**config.mk**
```make
export PLATFORM = asap7
export DESIGN_NAME = hazard_forward_ctrl
export DESIGN_NICKNAME = d
export VERILOG_FILES = /design/src/rtl/hazard_forward_ctrl.sv
export SDC_FILE = /design/constraint.sdc
export NUM_CORES = 1
export LEC_CHECK = 0
export ABC_AREA = 1
export ABC_CLOCK_PERIOD_IN_PS = 675
export BUFFER_PORTS_ARGS = -buffer_cell BUFx2_ASAP7_75t_R
export CAP_MARGIN = 30
export CORE_MARGIN = 1
export CORE_UTILIZATION = 45
export CORNER = TC
export DETAILED_ROUTE_END_ITERATION = 7
export GPL_TIMING_DRIVEN = 1
export PLACE_DENSITY = 0.69
export SLEW_MARGIN = 40
export SYNTH_ARGS = -nofsm -noshare
export SYNTH_HDL_FRONTEND = slang
export SYNTH_SLANG_ARGS = --single-unit
```
**constraint.sdc**
```tcl
# times in ps, capacitances in fF
create_clock -name clk -period 675 [get_ports clk]
set_clock_uncertainty 15 [all_clocks]
set_input_delay 33.75 -clock clk [delete_from_list [all_inputs] [get_ports clk]]
set_output_delay 33.75 -clock clk [all_outputs]
set_load 1 [all_outputs]
```
**src/rtl/hazard_forward_ctrl.sv**
```systemverilog
// hazard_forward_ctrl: EX/MEM dest-record tracking, operand forwarding, load-use/divide stalls and ID flush.
module hazard_forward_ctrl #(
  parameter int DIV_LAT = 4,
  parameter int REG_AW = 5
) (
  input  logic              clk,
  input  logic              rst,
  input  logic              id_valid,
  input  logic [REG_AW-1:0] id_rs1,
  input  logic [REG_AW-1:0] id_rs2,
  input  logic              id_rs1_used,
  input  logic              id_rs2_used,
  input  logic [REG_AW-1:0] id_rd,
  input  logic              id_we,
  input  logic              id_is_load,
  input  logic              id_is_div,
  input  logic              flush,
  output logic              fwd_ex_rs1,
  output logic              fwd_mem_rs1,
  output logic              fwd_ex_rs2,
  output logic              fwd_mem_rs2,
  output logic              stall_id,
  output logic              stall_ex,
  output logic              issue,
  output logic              ex_bubble
);
  localparam int CW = $clog2(DIV_LAT);
  typedef struct packed {
    logic              v;
    logic [REG_AW-1:0] rd;
    logic              we;
    logic              ld;
    logic              div;
  } ex_rec_t;
  typedef struct packed {
    logic              v;
    logic [REG_AW-1:0] rd;
    logic              we;
  } mem_rec_t;
  ex_rec_t ex_q, ex_d;
  mem_rec_t mem_q, mem_d;
  logic [CW-1:0] div_cnt_q, div_cnt_d;
  logic div_busy, ex_h1, ex_h2, mem_h1, mem_h2, f_ex1, f_ex2, lu, stall, iss;
  function automatic logic hit(input logic v, input logic we, input logic [REG_AW-1:0] rd,
                               input logic [REG_AW-1:0] src);
    return v && we && rd == src && src != '0;
  endfunction
  always_comb begin
    div_busy = div_cnt_q != '0 && ex_q.div;
    ex_h1 = id_rs1_used && hit(ex_q.v, ex_q.we, ex_q.rd, id_rs1);
    ex_h2 = id_rs2_used && hit(ex_q.v, ex_q.we, ex_q.rd, id_rs2);
    mem_h1 = id_rs1_used && hit(mem_q.v, mem_q.we, mem_q.rd, id_rs1);
    mem_h2 = id_rs2_used && hit(mem_q.v, mem_q.we, mem_q.rd, id_rs2);
    f_ex1 = ex_h1 && !ex_q.ld;
    f_ex2 = ex_h2 && !ex_q.ld;
    lu = id_valid && ex_q.ld && (ex_h1 || ex_h2);
    stall = div_busy || lu;
    iss = id_valid && !stall && !flush;
    // a busy divide freezes EX and feeds MEM bubbles until its last cycle
    mem_d = div_busy ? mem_rec_t'('0) : mem_rec_t'{ex_q.v, ex_q.rd, ex_q.we};
    ex_d = div_busy ? ex_q : iss ? ex_rec_t'{1'b1, id_rd, id_we, id_is_load, id_is_div} : ex_rec_t'('0);
    div_cnt_d = iss && id_is_div ? CW'(DIV_LAT - 1) : div_busy ? div_cnt_q - CW'(1) : '0;
    fwd_ex_rs1 = !rst && f_ex1;
    fwd_ex_rs2 = !rst && f_ex2;
    fwd_mem_rs1 = !rst && mem_h1 && !f_ex1;
    fwd_mem_rs2 = !rst && mem_h2 && !f_ex2;
    stall_id = !rst && stall;
    stall_ex = !rst && div_busy;
    issue = !rst && iss;
    ex_bubble = !rst && !div_busy && !iss;
  end
  always_ff @(posedge clk) begin
    if (rst) begin
      ex_q <= '0;
      mem_q <= '0;
      div_cnt_q <= '0;
    end else begin
      ex_q <= ex_d;
      mem_q <= mem_d;
      div_cnt_q <= div_cnt_d;
    end
  end
endmodule

```
-- After elaboration in Yosys (flattened, before gate mapping)
Index checks and enable logic that the tools add are counted.
- reduce and logical (&&, ||, !) cells: 47
- multiplexer cells: 3
- add/subtract/negate cells: 1
- equal/unequal tests: 4
- operators by type and width (cell ; number):
    $logic_and A1 B1 Y1 ; 33
    $eq A5 B5 Y1 ; 4
    $reduce_bool A5 Y1 ; 2
    $mux W9 ; 1
    $logic_not A1 Y1 ; 8
    $mux W2 ; 2
    $logic_or A1 B1 Y1 ; 2
    $reduce_bool A2 Y1 ; 1
    $reduce_or A2 Y1 ; 1
    $sub A2 B1 Y2 const B ; 1
- logic and storage cells: 64
- register bits after elaboration: 18

-- Longest topological paths before layout
Gate-level depths: netlist of run 1.
- depth after elaboration: 12
- depth in mapped cells: 10
- depth with buffers taken out: 9

-- Worst setup path before layout of run 1
Ideal clock, no wire load.
- kind: flip-flop to output port
- from: register ex_q[3] in the netlist's numbering
- to: output ex_bubble
- cell stages (with the launch flop): 10
- slack: 386.8 ps
- arrival time: 239.4 ps
- path buffers: 1
- path through: DFFHQNx1 XOR2x2 NAND2x1 NOR2x1 NAND2x1 NAND2x1 AOI21x1 BUFx12f NAND2x2 AND3x4
- word-level cells in the longest chain between the ends: 12
- ends and longest elaborated chain (what ; RTL line ; text):
    from (decl) ; 40 ; ex_rec_t ex_q, ex_d;
    from (signal assigned) ; 74 ; ex_q <= '0;
    from (signal assigned) ; 78 ; ex_q <= ex_d;
    $eq A5 B5 Y1 ; 46 ; return v && we && rd == src && src != '0;
    $logic_and A1 B1 Y1 (2 in series) ; 46 ;
    $logic_and A1 B1 Y1 (on tied branches) ; 50, 51 ;
    $logic_or A1 B1 Y1 * ; 56 ; lu = id_valid && ex_q.ld && (ex_h1 || ex_h2);
    $logic_and A1 B1 Y1 * ; 56 ;
    $logic_or A1 B1 Y1 * ; 57 ; stall = div_busy || lu;
    $logic_not A1 Y1 * ; 58 ; iss = id_valid && !stall && !flush;
    $logic_and A1 B1 Y1 * (2 in series) ; 58 ;
    $logic_not A1 Y1 * ; 70 ; ex_bubble = !rst && !div_busy && !iss;
    $logic_and A1 B1 Y1 * ; 70 ;
    to (decl) ; 25 ; output logic ex_bubble
Mark *: on every way between the ends. The rest lies on a longest branch, timed or not.

-- Worst setup path after layout of run 1
- from: register ex_q[8] in the netlist's numbering
- to: output ex_bubble
- word-level cells in the longest chain between the ends: 12
- ends and longest elaborated chain (what ; RTL line):
    $logic_and A1 B1 Y1 * ; 46
    $logic_and A1 B1 Y1 (2 in series) ; 46
    $logic_and A1 B1 Y1 (on tied branches) ; 50, 51
    $logic_or A1 B1 Y1 * ; 56
    $logic_and A1 B1 Y1 * ; 56
    $logic_or A1 B1 Y1 * ; 57
    $logic_not A1 Y1 * ; 58
    $logic_and A1 B1 Y1 * (2 in series) ; 58
    $logic_not A1 Y1 * ; 70
    $logic_and A1 B1 Y1 * ; 70
Marks and branches as above.

==> results of run 1 <==
per-layer routing:
| layer | vias to the layer above | wire (um) |
|---|---|---|
| M7 | - | 0 |
| M6 | 0 | 0 |
| M5 | 0 | 19 |
| M4 | 22 | 19 |
| M3 | 63 | 165 |
| M2 | 699 | 136 |
| M1 | 597 | - |
layout by cell type, fill, tap and decap left out, types with 3 or more instances in the layout:
cell type,count
NAND2x1,22
OA21x2,3
AND4x1,3
AND3x1,9
NOR2x1,17
AO21x1,4
AO22x1,3
OR3x1,5
DFFHQNx1,18
XOR2x2,10
NAND3x1,7
AOI21x1,11
BUFx2,41
INVx1,20
power groups by stage:
stage	logic [mW]	clock network, mW	registers (mW)
3_3_place_gp	0.0141	0	0.0346
3_5_place_dp	0.0142	0	0.0346
6_report	0.0148	0.0170	0.0332
4_1_cts	0.0149	0.0172	0.0332
2_1_floorplan	0.0100	0	0.0343
5_1_grt	0.0156	0.0179	0.0333
layout make-up:
| class | instances | area, um2 |
|---|---|---|
| multi-input cells | 115 | 12.86 |
| fillers | 248 | 18.94 |
| flip-flops and latches | 18 | 5.249 |
| clock buffers | 4 | 0.3353 |
| inverters | 20 | 0.8748 |
| repair buffers | 40 | 3.033 |
| well taps | 48 | 1.400 |
critical path, stage by stage, from the launching register on:
cell,delay [ps]
DFFHQNx1,79
NOR3x1,32
NAND2x1,18
NOR2x1,13
NAND2x1,16
NAND2x1,12
AOI21x1,23
BUFx4f,32
NAND2x2,15
AND3x4,27
BUFx2,20
through the flow:
step	hold slack [ps]	std cells	setup WS (ps)	util [%]
final	1.182	245	292.0	55.64
after global routing	0.7159	245	280.4	55.64
after CTS	1.551	243	255.9	55.02
after detailed placement	50.11	232	312.1	53.04
after global placement	49.98	232	316.9	53.04
after floorplan	30.22	159	386.8	-
kinds of logic (layout without fill, tap and decap cells):
logic type / Yosys count / after routing
simple gates: 77 / 77
compound gates: 27 / 27
buf+inv: 26 / 64
flops: 18 / 18
xor+xnor: 11 / 11
flip-flops by register name, summed over array words and instances, names as in the netlist:
name       count
div_cnt_q      2
ex_q           9
mem_q          7
worst paths after layout:
| kind | to | slack [ps] | cells after the start |
|---|---|---|---|
| max | ex_bubble | 292 | 10 |
| min | div_cnt_q[1]$_SDFF_PP0_ | 1 | 3 |
| max reg2reg | ex_q[7]$_SDFFE_PP0N_ | 367 | 10 |
| min reg2reg | div_cnt_q[1]$_SDFF_PP0_ | 53 | 2 |
cells in the mapped netlist (all sizes together):
master	number	area [um2]
OA211	1	0.1166
AO22	3	0.3937
BUF	6	0.7144
NAND3	8	1.414
XNOR2	1	0.1604
OAI21	2	0.2333
AO21	4	0.3499
OA21	3	0.3062
AND2	2	0.1750
OR2	3	0.2916
NOR3	2	0.3208
AND4	4	0.4228
OA22	1	0.1458
NOR2	18	1.633
INV	20	0.8748
NAND2	23	2.070
OAI22	2	0.2916
XOR2	10	1.604
OR5	1	0.1166
AND3	10	0.9914
OR4	1	0.1021
DFFHQN	18	5.249
AOI21	11	1.283
OR3	5	0.4374
repair_timing:
| action | in CTS | in global routing |
|---|---|---|
| endpoints found under the setup margin | 0 | 0 |
| hold endpoints to repair | 7 | 0 |
| hold buffers | 7 | 0 |
==> impl_metrics.csv, run 1 <==
group,metric,value,unit
worst_setup_path,cp_data_required_time,626,ps
floorplanning,die_area,74.24,um2
global_route,globalRoutem3Util,12.07,%
logic_synthesis,ys_ff_latch,18,
logic_synthesis,synth_simple_gate_area_share,40.49,%
timing,max_freq,2611,MHz
routing,drt_wl_total,340,um
routing,dr.pass1.iters,3,
power_and_ir_drop,power.share.clock,26.2,%
clocking,cts_resized,0,
power_and_ir_drop,switching_power,0.01819,mW
timing,slew_viol_final,0,
timing,finalCriticalPeriod,383.0,ps
cells_and_area,diodes,0,
clocking,clkTransAtPathRegs,32,ps
logic_synthesis,postSynthCellCount,159,
routing,first_iter_violations,26,
logic_synthesis,synth_fp_nets,183,
global_route,first_global_vias,1450,
run_status,status,"completed",
power_and_ir_drop,total_leakage_power,18.88,nW
clocking,clock_sinks,18,
global_route,grtUsagem4,1.470,%
clocking,clk_latency,46,ps
floorplanning,coreArea,42.69,um2
min_path,hold_path_class,"in -> reg",
routing,routedWlPerCell,1.388,um
power_and_ir_drop,internal_power,0.04687,mW
logic_synthesis,synth_xor_area_share,8.956,%
logic_synthesis,synth-seq-area-share,26.65,%
logic_synthesis,syn_avg_cell_area,0.1239,um2
power_and_ir_drop,swShare,27.95,%
logic_synthesis,synth_comb_area_leader,"simple AND/OR/NAND/NOR gates",
worst_setup_path,r2r_start,"ex_q[8]$_SDFFE_PP0N_",
logic_synthesis,synth_fa_ha_area_share,0,%
timing,period_share,56.74,%
logic_synthesis,synth_compound_area_share,15.84,%
timing,relSlewSlack,72.45,%
logic_synthesis,yosys_warnings,1,
worst_setup_path,worstSetupStartpointType,"flop",
timing,rsz0062_at_grt,"false",
placement,hpwl,289.9,um
placement,gp_congestion,0.5250,
cells_and_area,area_delta_synth_final,20.57,%
global_route,grt_use_m2,12.95,%
placement,portBuffers,31,
routing,drc_errors,0,
global_route,grt_max_degree,16,
timing,finalSetupTns,0,ps
cells_and_area,final_layout_size_suffix_gt1_share,35.53,%
power_and_ir_drop,power.total,0.06507,mW
floorplanning,die_h,8.616,um
clocking,root_buffer,"BUFx2",
clocking,clk_path_buf_depth,2,
logic_synthesis,yosysUniqueCellTypes,32,
floorplanning,dieWidth,8.616,um
floorplanning,initial_utilization,46.14,%
timing,hold_violations,0,
clocking,post-cts-setup-buffer-count,0,
cells_and_area,fin_nets,222,
floorplanning,rows,24,
logic_synthesis,synthesis.area,19.70,um2
routing,viasPerCell,5.637,
routing,vias,1381,
cells_and_area,finalInstanceArea,23.75,um2
power_and_ir_drop,peakVddDrop,0.6039,mV
worst_setup_path,critPathMaxFanout,5,
power_and_ir_drop,power_density,2740,mW/mm2
worst_setup_path,worst-setup-path-type,"reg -> out",
power_and_ir_drop,seqPwrFrac,51.0,%
global_route,busiest_layer,"M2",
clocking,h-tree-depth,1,
routing,drtAntennaViolNets,0,
min_path,holdCritStartpoint,"id_is_div",
global_route,grt_pass1_wl,591,um
worst_setup_path,endpoint_kind,"primary output",
worst_setup_path,startpoint,"ex_q[8]$_SDFFE_PP0N_",
global_route,grt_overflow,0,
placement,placed_area,22.64,um2
worst_setup_path,critPathArrivalTime,334,ps
timing,setup_viol,0,
floorplanning,ioPinCount,32,
clocking,cts_tree,"built",
global_route,grtUsageTotal,5.999,%
run,maxCapViolations,0,
clocking,cts_inserted_buffers,3,
timing,tightest_slew,88.15,ps
power_and_ir_drop,combPwrFrac,22.8,%
Note: power is estimated with default switching activity, not from simulation.
==> inputs of run 2 (changes only) <==
--- a/config.mk
+++ b/config.mk
@@ -5,8 +5,8 @@
 export SDC_FILE = /design/constraint.sdc
 export NUM_CORES = 1
 export LEC_CHECK = 0
-export ABC_AREA = 1
-export ABC_CLOCK_PERIOD_IN_PS = 675
+export ABC_AREA = 0
+export ABC_CLOCK_PERIOD_IN_PS = 365
 export BUFFER_PORTS_ARGS = -buffer_cell BUFx2_ASAP7_75t_R
 export CAP_MARGIN = 30
 export CORE_MARGIN = 1
==> constraint.sdc (replaced) <==
# times in ps, capacitances in fF
create_clock -name clk -period 365 [get_ports clk]
set_clock_uncertainty 15 [all_clocks]
set_input_delay 18.25 -clock clk [delete_from_list [all_inputs] [get_ports clk]]
set_output_delay 18.25 -clock clk [all_outputs]
set_load 1 [all_outputs]
==> run 2 against run 1 <==
  * Sequential power is 97% higher
  * Total power is 92% higher
  * Worst setup slack worse by 270 ps
  * Via count is 6.2% higher
  * Synthesized area is 8.2% lower
==> impl_metrics.csv, run 2 <==
group,metric,value,unit
run_status,status,"completed",
clocking,clkTransAtPathRegs,28,ps
timing,slew_viol_final,0,
routing,drt_wl_total,372,um
timing,max_freq,2874,MHz
power_and_ir_drop,power_density,5508,mW/mm2
logic_synthesis,synth_most_common_cell,"DFFHQNx1",
logic_synthesis,syn_avg_cell_area,0.1320,um2
worst_setup_path,worstSetupStartpointType,"flop",
logic_synthesis,synth-seq-area-share,29.03,%
worst_setup_path,endpoint_kind,"primary output",
worst_setup_path,cp_data_required_time,332,ps
cells_and_area,final_cell_mix,"BUFx2 (52), DFFHQNx1 (18), INVx1 (13), NAND2x1 (13), OAI21x1 (11)",
routing,drtAntennaViolNets,0,
placement,hpwl,301.4,um
floorplanning,ioPinCount,32,
logic_synthesis,synthFlopType,"DFFHQNx1",
routing,vias,1467,
cells_and_area,reg_top3,"ex_q (9), mem_q (7), div_cnt_q (2)",
placement,gp_congestion,0.5360,
run,maxCapViolations,0,
global_route,grt_pass1_wl,625,um
floorplanning,initial_utilization,46.48,%
logic_synthesis,ys_ff_latch,18,
clocking,h-tree-depth,1,
timing,period_share,95.33,%
clocking,clk_latency,44,ps
power_and_ir_drop,peakVddDrop,1.767,mV
cells_and_area,layout_commonest_cell,"BUFx2",
power_and_ir_drop,power.total,0.1249,mW
floorplanning,coreArea,38.90,um2
floorplanning,rows,23,
clocking,clk_path_buf_depth,2,
cells_and_area,diodes,0,
power_and_ir_drop,total_leakage_power,18.46,nW
cells_and_area,largest_reg_flops,9,
floorplanning,dieWidth,8.338,um
timing,rsz0062_at_grt,"false",
routing,routedWlPerCell,1.610,um
routing,drc_errors,0,
clocking,cts_tree,"built",
routing,first_iter_violations,28,
cells_and_area,final_layout_size_suffix_gt1_share,48.65,%
timing,holdWs,4.890,ps
placement,placed_area,21.14,um2
timing,setup_viol,0,
cells_and_area,fin_nets,211,
worst_setup_path,rrSetupSlack,68,ps
logic_synthesis,netlist_top_cells_count,"DFFHQNx1 (18), INVx1 (13), NAND2x1 (13)",
global_route,grt_max_degree,12,
placement,portBuffers,31,
timing,tightest_slew,97.37,ps
floorplanning,die_h,8.338,um
timing,hold_violations,0,
clocking,cts_inserted_buffers,3,
worst_setup_path,critPathMaxFanout,8,
worst_setup_path,critPathArrivalTime,315,ps
logic_synthesis,synth_largest_area_cell,"DFFHQNx1",
cells_and_area,regMostFlops,"ex_q",
min_path,hold_path_class,"in -> reg",
cells_and_area,finalInstanceArea,22.67,um2
logic_synthesis,yosysUniqueCellTypes,27,
logic_synthesis,synth_fp_nets,161,
logic_synthesis,synthTopCellsByArea,"DFFHQNx1 (29%), XNOR2x2 (8.9%), XOR2x2 (8.0%), OA33x2 (7.3%), OAI21x1 (7.1%)",
global_route,grtUsageTotal,7.051,%
logic_synthesis,synth_top_area_share,29.03,%
global_route,first_global_vias,1485,
worst_setup_path,r2r_cells,5,
cells_and_area,area_delta_synth_final,25.40,%
min_path,whs_path_depth,5,
worst_setup_path,worst-setup-path-type,"reg -> out",
global_route,grt_overflow,0,
logic_synthesis,async_flop_share,0,%
logic_synthesis,postSynthCellCount,137,
timing,relSlewSlack,69.57,%
routing,dr.pass1.iters,4,
cells_and_area,utilization,58.28,%
routing,viasPerCell,6.351,
logic_synthesis,yosys_warnings,1,
logic_synthesis,synthesis.area,18.08,um2
clocking,root_buffer,"BUFx2",
floorplanning,die_area,69.52,um2
timing,finalCriticalPeriod,348.0,ps
clocking,cts_resized,0,
timing,finalSetupTns,0,ps
clocking,clock_sinks,18,
[run 2: cell type report]
cell class / count / area (um2)
Clock buffer: 3 / 0.2187
Fill cell: 213 / 16.23
Inverter: 13 / 0.5686
Multi-Input combinational cell: 100 / 11.55
Sequential cell: 18 / 5.249
Tap cell: 46 / 1.341
Timing Repair Buffer: 51 / 3.747
[run 2: repair_timing]
action / in CTS / in global routing
hold buffers: 18 / 0
endpoints found under the hold margin: 11 / 0
setup buffers: 0 / 0
[run 2: critical path: stages (launching register included)]
cell,delay [ps]
DFFHQNx1,77
XOR2x2,44
AND5x1,41
AO32x1,61
AO21x1,28
BUFx2,19
[run 2: stage by stage]
step           cells  worst slack [ps]
3_5_place_dp     210             72.05
3_3_place_gp     210             75.54
5_1_grt          231             9.085
4_1_cts          231             18.61
6_report         231             17.03
2_1_floorplan    137             103.3
[run 2: final timing paths]
| kind | from | to |
|---|---|---|
| max | ex_q[5]$_SDFFE_PP0N_ | stall_id |
| min | id_is_load | ex_q[1]$_SDFFE_PP0N_ |
| max reg2reg | ex_q[5]$_SDFFE_PP0N_ | ex_q[1]$_SDFFE_PP0N_ |
| min reg2reg | ex_q[2]$_SDFFE_PP0N_ | mem_q[0]$_SDFF_PP0_ |
[run 2: power by group]
group | internal, mW | leakage [nW] | switching, mW
Combinational | 0.0192 | 14.2 | 0.0154
Sequential | 0.0618 | 4.01 | 0.00356
Clock | 0.00858 | 0.205 | 0.0164
Total | 0.0895 | 18.5 | 0.0353
[run 2: cell families (layout without fill, tap and decap cells)]
kind of cell | count (synthesis) | count (layout) | synth area share, %
AND/OR/NAND/NOR | 51 | 51 | 26.61
AO/OA/AOI/OAI | 30 | 30 | 20.40
XOR/XNOR | 19 | 19 | 16.85
buffers and inverters | 19 | 67 | 7.097
flip-flops | 18 | 18 | 29.03
[run 2: routing by layer]
metal | wire length, um | vias up | GRT usage [%] | part of all wire, %
M1 | - | 596 | - | -
M2 | 137 | 763 | 14.70 | 37
M3 | 188 | 90 | 15.05 | 51
M4 | 30 | 18 | 1.694 | 8.1
M5 | 14 | 0 | 2.668 | 3.8
M6 | 0 | 0 | 0 | 0
M7 | 0 | - | 0 | 0
==> inputs of run 3 (changes only) <==
--- a/config.mk
+++ b/config.mk
@@ -7,7 +7,7 @@
 export LEC_CHECK = 0
 export ABC_AREA = 0
 export ABC_CLOCK_PERIOD_IN_PS = 365
-export BUFFER_PORTS_ARGS = -buffer_cell BUFx2_ASAP7_75t_R
+export BUFFER_PORTS_ARGS = -buffer_cell BUFx3_ASAP7_75t_R
 export CAP_MARGIN = 30
 export CORE_MARGIN = 1
 export CORE_UTILIZATION = 45
==> run 3 against run 2 <==
  * Non-clock buffer count grew 4
  * Largest power group unchanged
  * Via count grew 3.4%
  * Highest routed layer unchanged
  * Worst setup slack gained 0.21 ps
  * Worst hold slack lost 3.8 ps
==> impl_metrics.csv, run 3 (synthesis results as in run 2) <==
group,metric,value,unit
worst_setup_path,slowest_delay,78,ps
timing,slew_viol_final,0,
min_path,hold_path_class,"in -> reg",
clocking,clk_latency,46,ps
global_route,first_global_vias,1488,
floorplanning,rows,23,
cells_and_area,layout_commonest_cell,"BUFx3",
cells_and_area,regMostFlops,"ex_q",
routing,first_iter_violations,20,
worst_setup_path,endpoint_kind,"primary output",
cells_and_area,area_delta_synth_final,30.16,%
floorplanning,coreArea,38.90,um2
cells_and_area,largest_reg_flops,9,
global_route,grt_overflow,0,
timing,setup_viol,0,
clocking,clkTransAtPathRegs,33,ps
power_and_ir_drop,power_density,5715,mW/mm2
worst_setup_path,cp_top_family,"compound AO/OA/AOI/OAI gates",
timing,relSlewSlack,64.20,%
power_and_ir_drop,peakVddDrop,1.814,mV
worst_setup_path,r2r_start,"ex_q[5]$_SDFFE_PP0N_",
cells_and_area,reg_top3,"ex_q (9), mem_q (7), div_cnt_q (2)",
timing,finalCriticalPeriod,347.8,ps
routing,drt_wl_total,383,um
run_status,status,"completed",
placement,portBuffers,31,
run,maxCapViolations,0,
routing,routedWlPerCell,1.623,um
global_route,grt_max_degree,16,
global_route,grt_pass1_wl,644,um
worst_setup_path,rr_endpoint,"ex_q[2]$_SDFFE_PP0N_",
clocking,cts_tree,"built",
min_path,whs_path_depth,5,
min_path,holdPathEnd,"ex_q[2]$_SDFFE_PP0N_",
placement,hpwl,303.9,um
worst_setup_path,rrSetupSlack,68,ps
clocking,clk_path_buf_depth,2,
timing,finalSetupTns,0,ps
worst_setup_path,critPathMaxFanout,8,
placement,gp_congestion,0.5242,
cells_and_area,final_cell_mix,"BUFx3 (33), BUFx2 (25), DFFHQNx1 (18), INVx1 (13), NAND2x1 (13)",
timing,tightest_slew,114.6,ps
global_route,busiest_layer,"M2",
timing,period_share,95.28,%
floorplanning,die_h,8.338,um
worst_setup_path,critPathArrivalTime,315,ps
routing,vias,1517,
floorplanning,ioPinCount,32,
cells_and_area,final_layout_size_suffix_gt1_share,50.00,%
cells_and_area,final_cells,236,
worst_setup_path,r2r_cells,5,
clocking,clock_sinks,18,
timing,rsz0062_at_grt,"false",
timing,hold_violations,0,
global_route,globalRoutem3Util,15.24,%
worst_setup_path,cp_data_required_time,332,ps
routing,drtAntennaViolNets,0,
worst_setup_path,worst-setup-path-type,"reg -> out",
clocking,h-tree-depth,1,
clocking,cts_inserted_buffers,3,
worst_setup_path,worstSetupStartpointType,"flop",
worst_setup_path,crit_chain,"XOR2x2 > AND5x1 > AO32x1 > AO21x1 > BUFx3",
cells_and_area,fin_nets,215,
cells_and_area,utilization,60.49,%
global_route,grt_use_m2,15.39,%
routing,viasPerCell,6.428,
floorplanning,initial_utilization,46.48,%
worst_setup_path,path_buf_inv,1,
floorplanning,dieWidth,8.338,um
timing,max_freq,2876,MHz
clocking,root_buffer,"BUFx2",
power_and_ir_drop,total_leakage_power,20.24,nW
floorplanning,die_area,69.52,um2
placement,dp.cells,210,
cells_and_area,finalInstanceArea,23.53,um2
global_route,grtUsagem4,2.057,%
placement,placed_area,21.59,um2
min_path,holdCritStartpoint,"id_we",
routing,dr.pass1.iters,3,
worst_setup_path,crit_slowest_cell,"DFFHQNx1",
global_route,grtUsageTotal,7.156,%
cells_and_area,diodes,0,
routing,drc_errors,0,
-- run 3: area by class of cell --
type / count / area (um2)
Multi-Input combinational cell: 100 / 11.55
Sequential cell: 18 / 5.249
Tap cell: 46 / 1.341
Timing Repair Buffer: 55 / 4.491
Inverter: 13 / 0.5686
Fill cell: 215 / 15.37
Clock buffer: 4 / 0.3353
-- run 3: power breakdown --
group	leakage (nW)	switching [mW]	total, mW	internal, mW
clock	0.341	0.0186	0.0321	0.0135
combinational	15.9	0.0157	0.0371	0.0213
sequential	4.01	0.00353	0.0653	0.0617
-- run 3: worst max-delay path by stage --
stage | slack [ps] | startpoint | end | depth (start not counted)
finish | 17 | ex_q[5]$_SDFFE_PP0N_ | ex_bubble | 5
CTS | 17 | ex_q[5]$_SDFFE_PP0N_ | stall_id | 5
global placement | 76 | ex_q[5]$_SDFFE_PP0N_ | ex_bubble | 5
global route | 8 | ex_q[5]$_SDFFE_PP0N_ | ex_bubble | 5
detailed placement | 71 | ex_q[5]$_SDFFE_PP0N_ | stall_id | 5
floorplan | 103 | ex_q[5]$_SDFFE_PP0N_ | issue | 6
-- run 3: tightest hold or removal path: stages --
cell and delay [ps]:
BUFx2 15, BUFx3 17, INVx1 7, OA33x2 17, OAI21x1 7
-- run 3: through the flow --
stage	power [mW]	worst slack, ps	hold slack [ps]
5_1_grt	0.1381	7.947	0.7563
3_5_place_dp	0.1008	70.85	30.48
4_1_cts	0.1341	16.66	0.4119
2_1_floorplan	0.08937	103.3	12.22
6_report	0.1345	17.24	1.125
3_3_place_gp	0.1001	75.68	29.62
-- run 3: metal layers --
layer,up-vias,routed length (um)
M1,605,-
M2,795,141
M3,101,195
M4,16,33
M5,0,12
M6,0,0
M7,-,0
-- run 3: what timing repair did --
item / in CTS / in global routing
setup buffers: 0 / 0
endpoints found under the hold margin: 11 / 1
hold buffers: 21 / 1
gates resized for setup: 0 / 0
endpoints found under the setup margin: 0 / 0
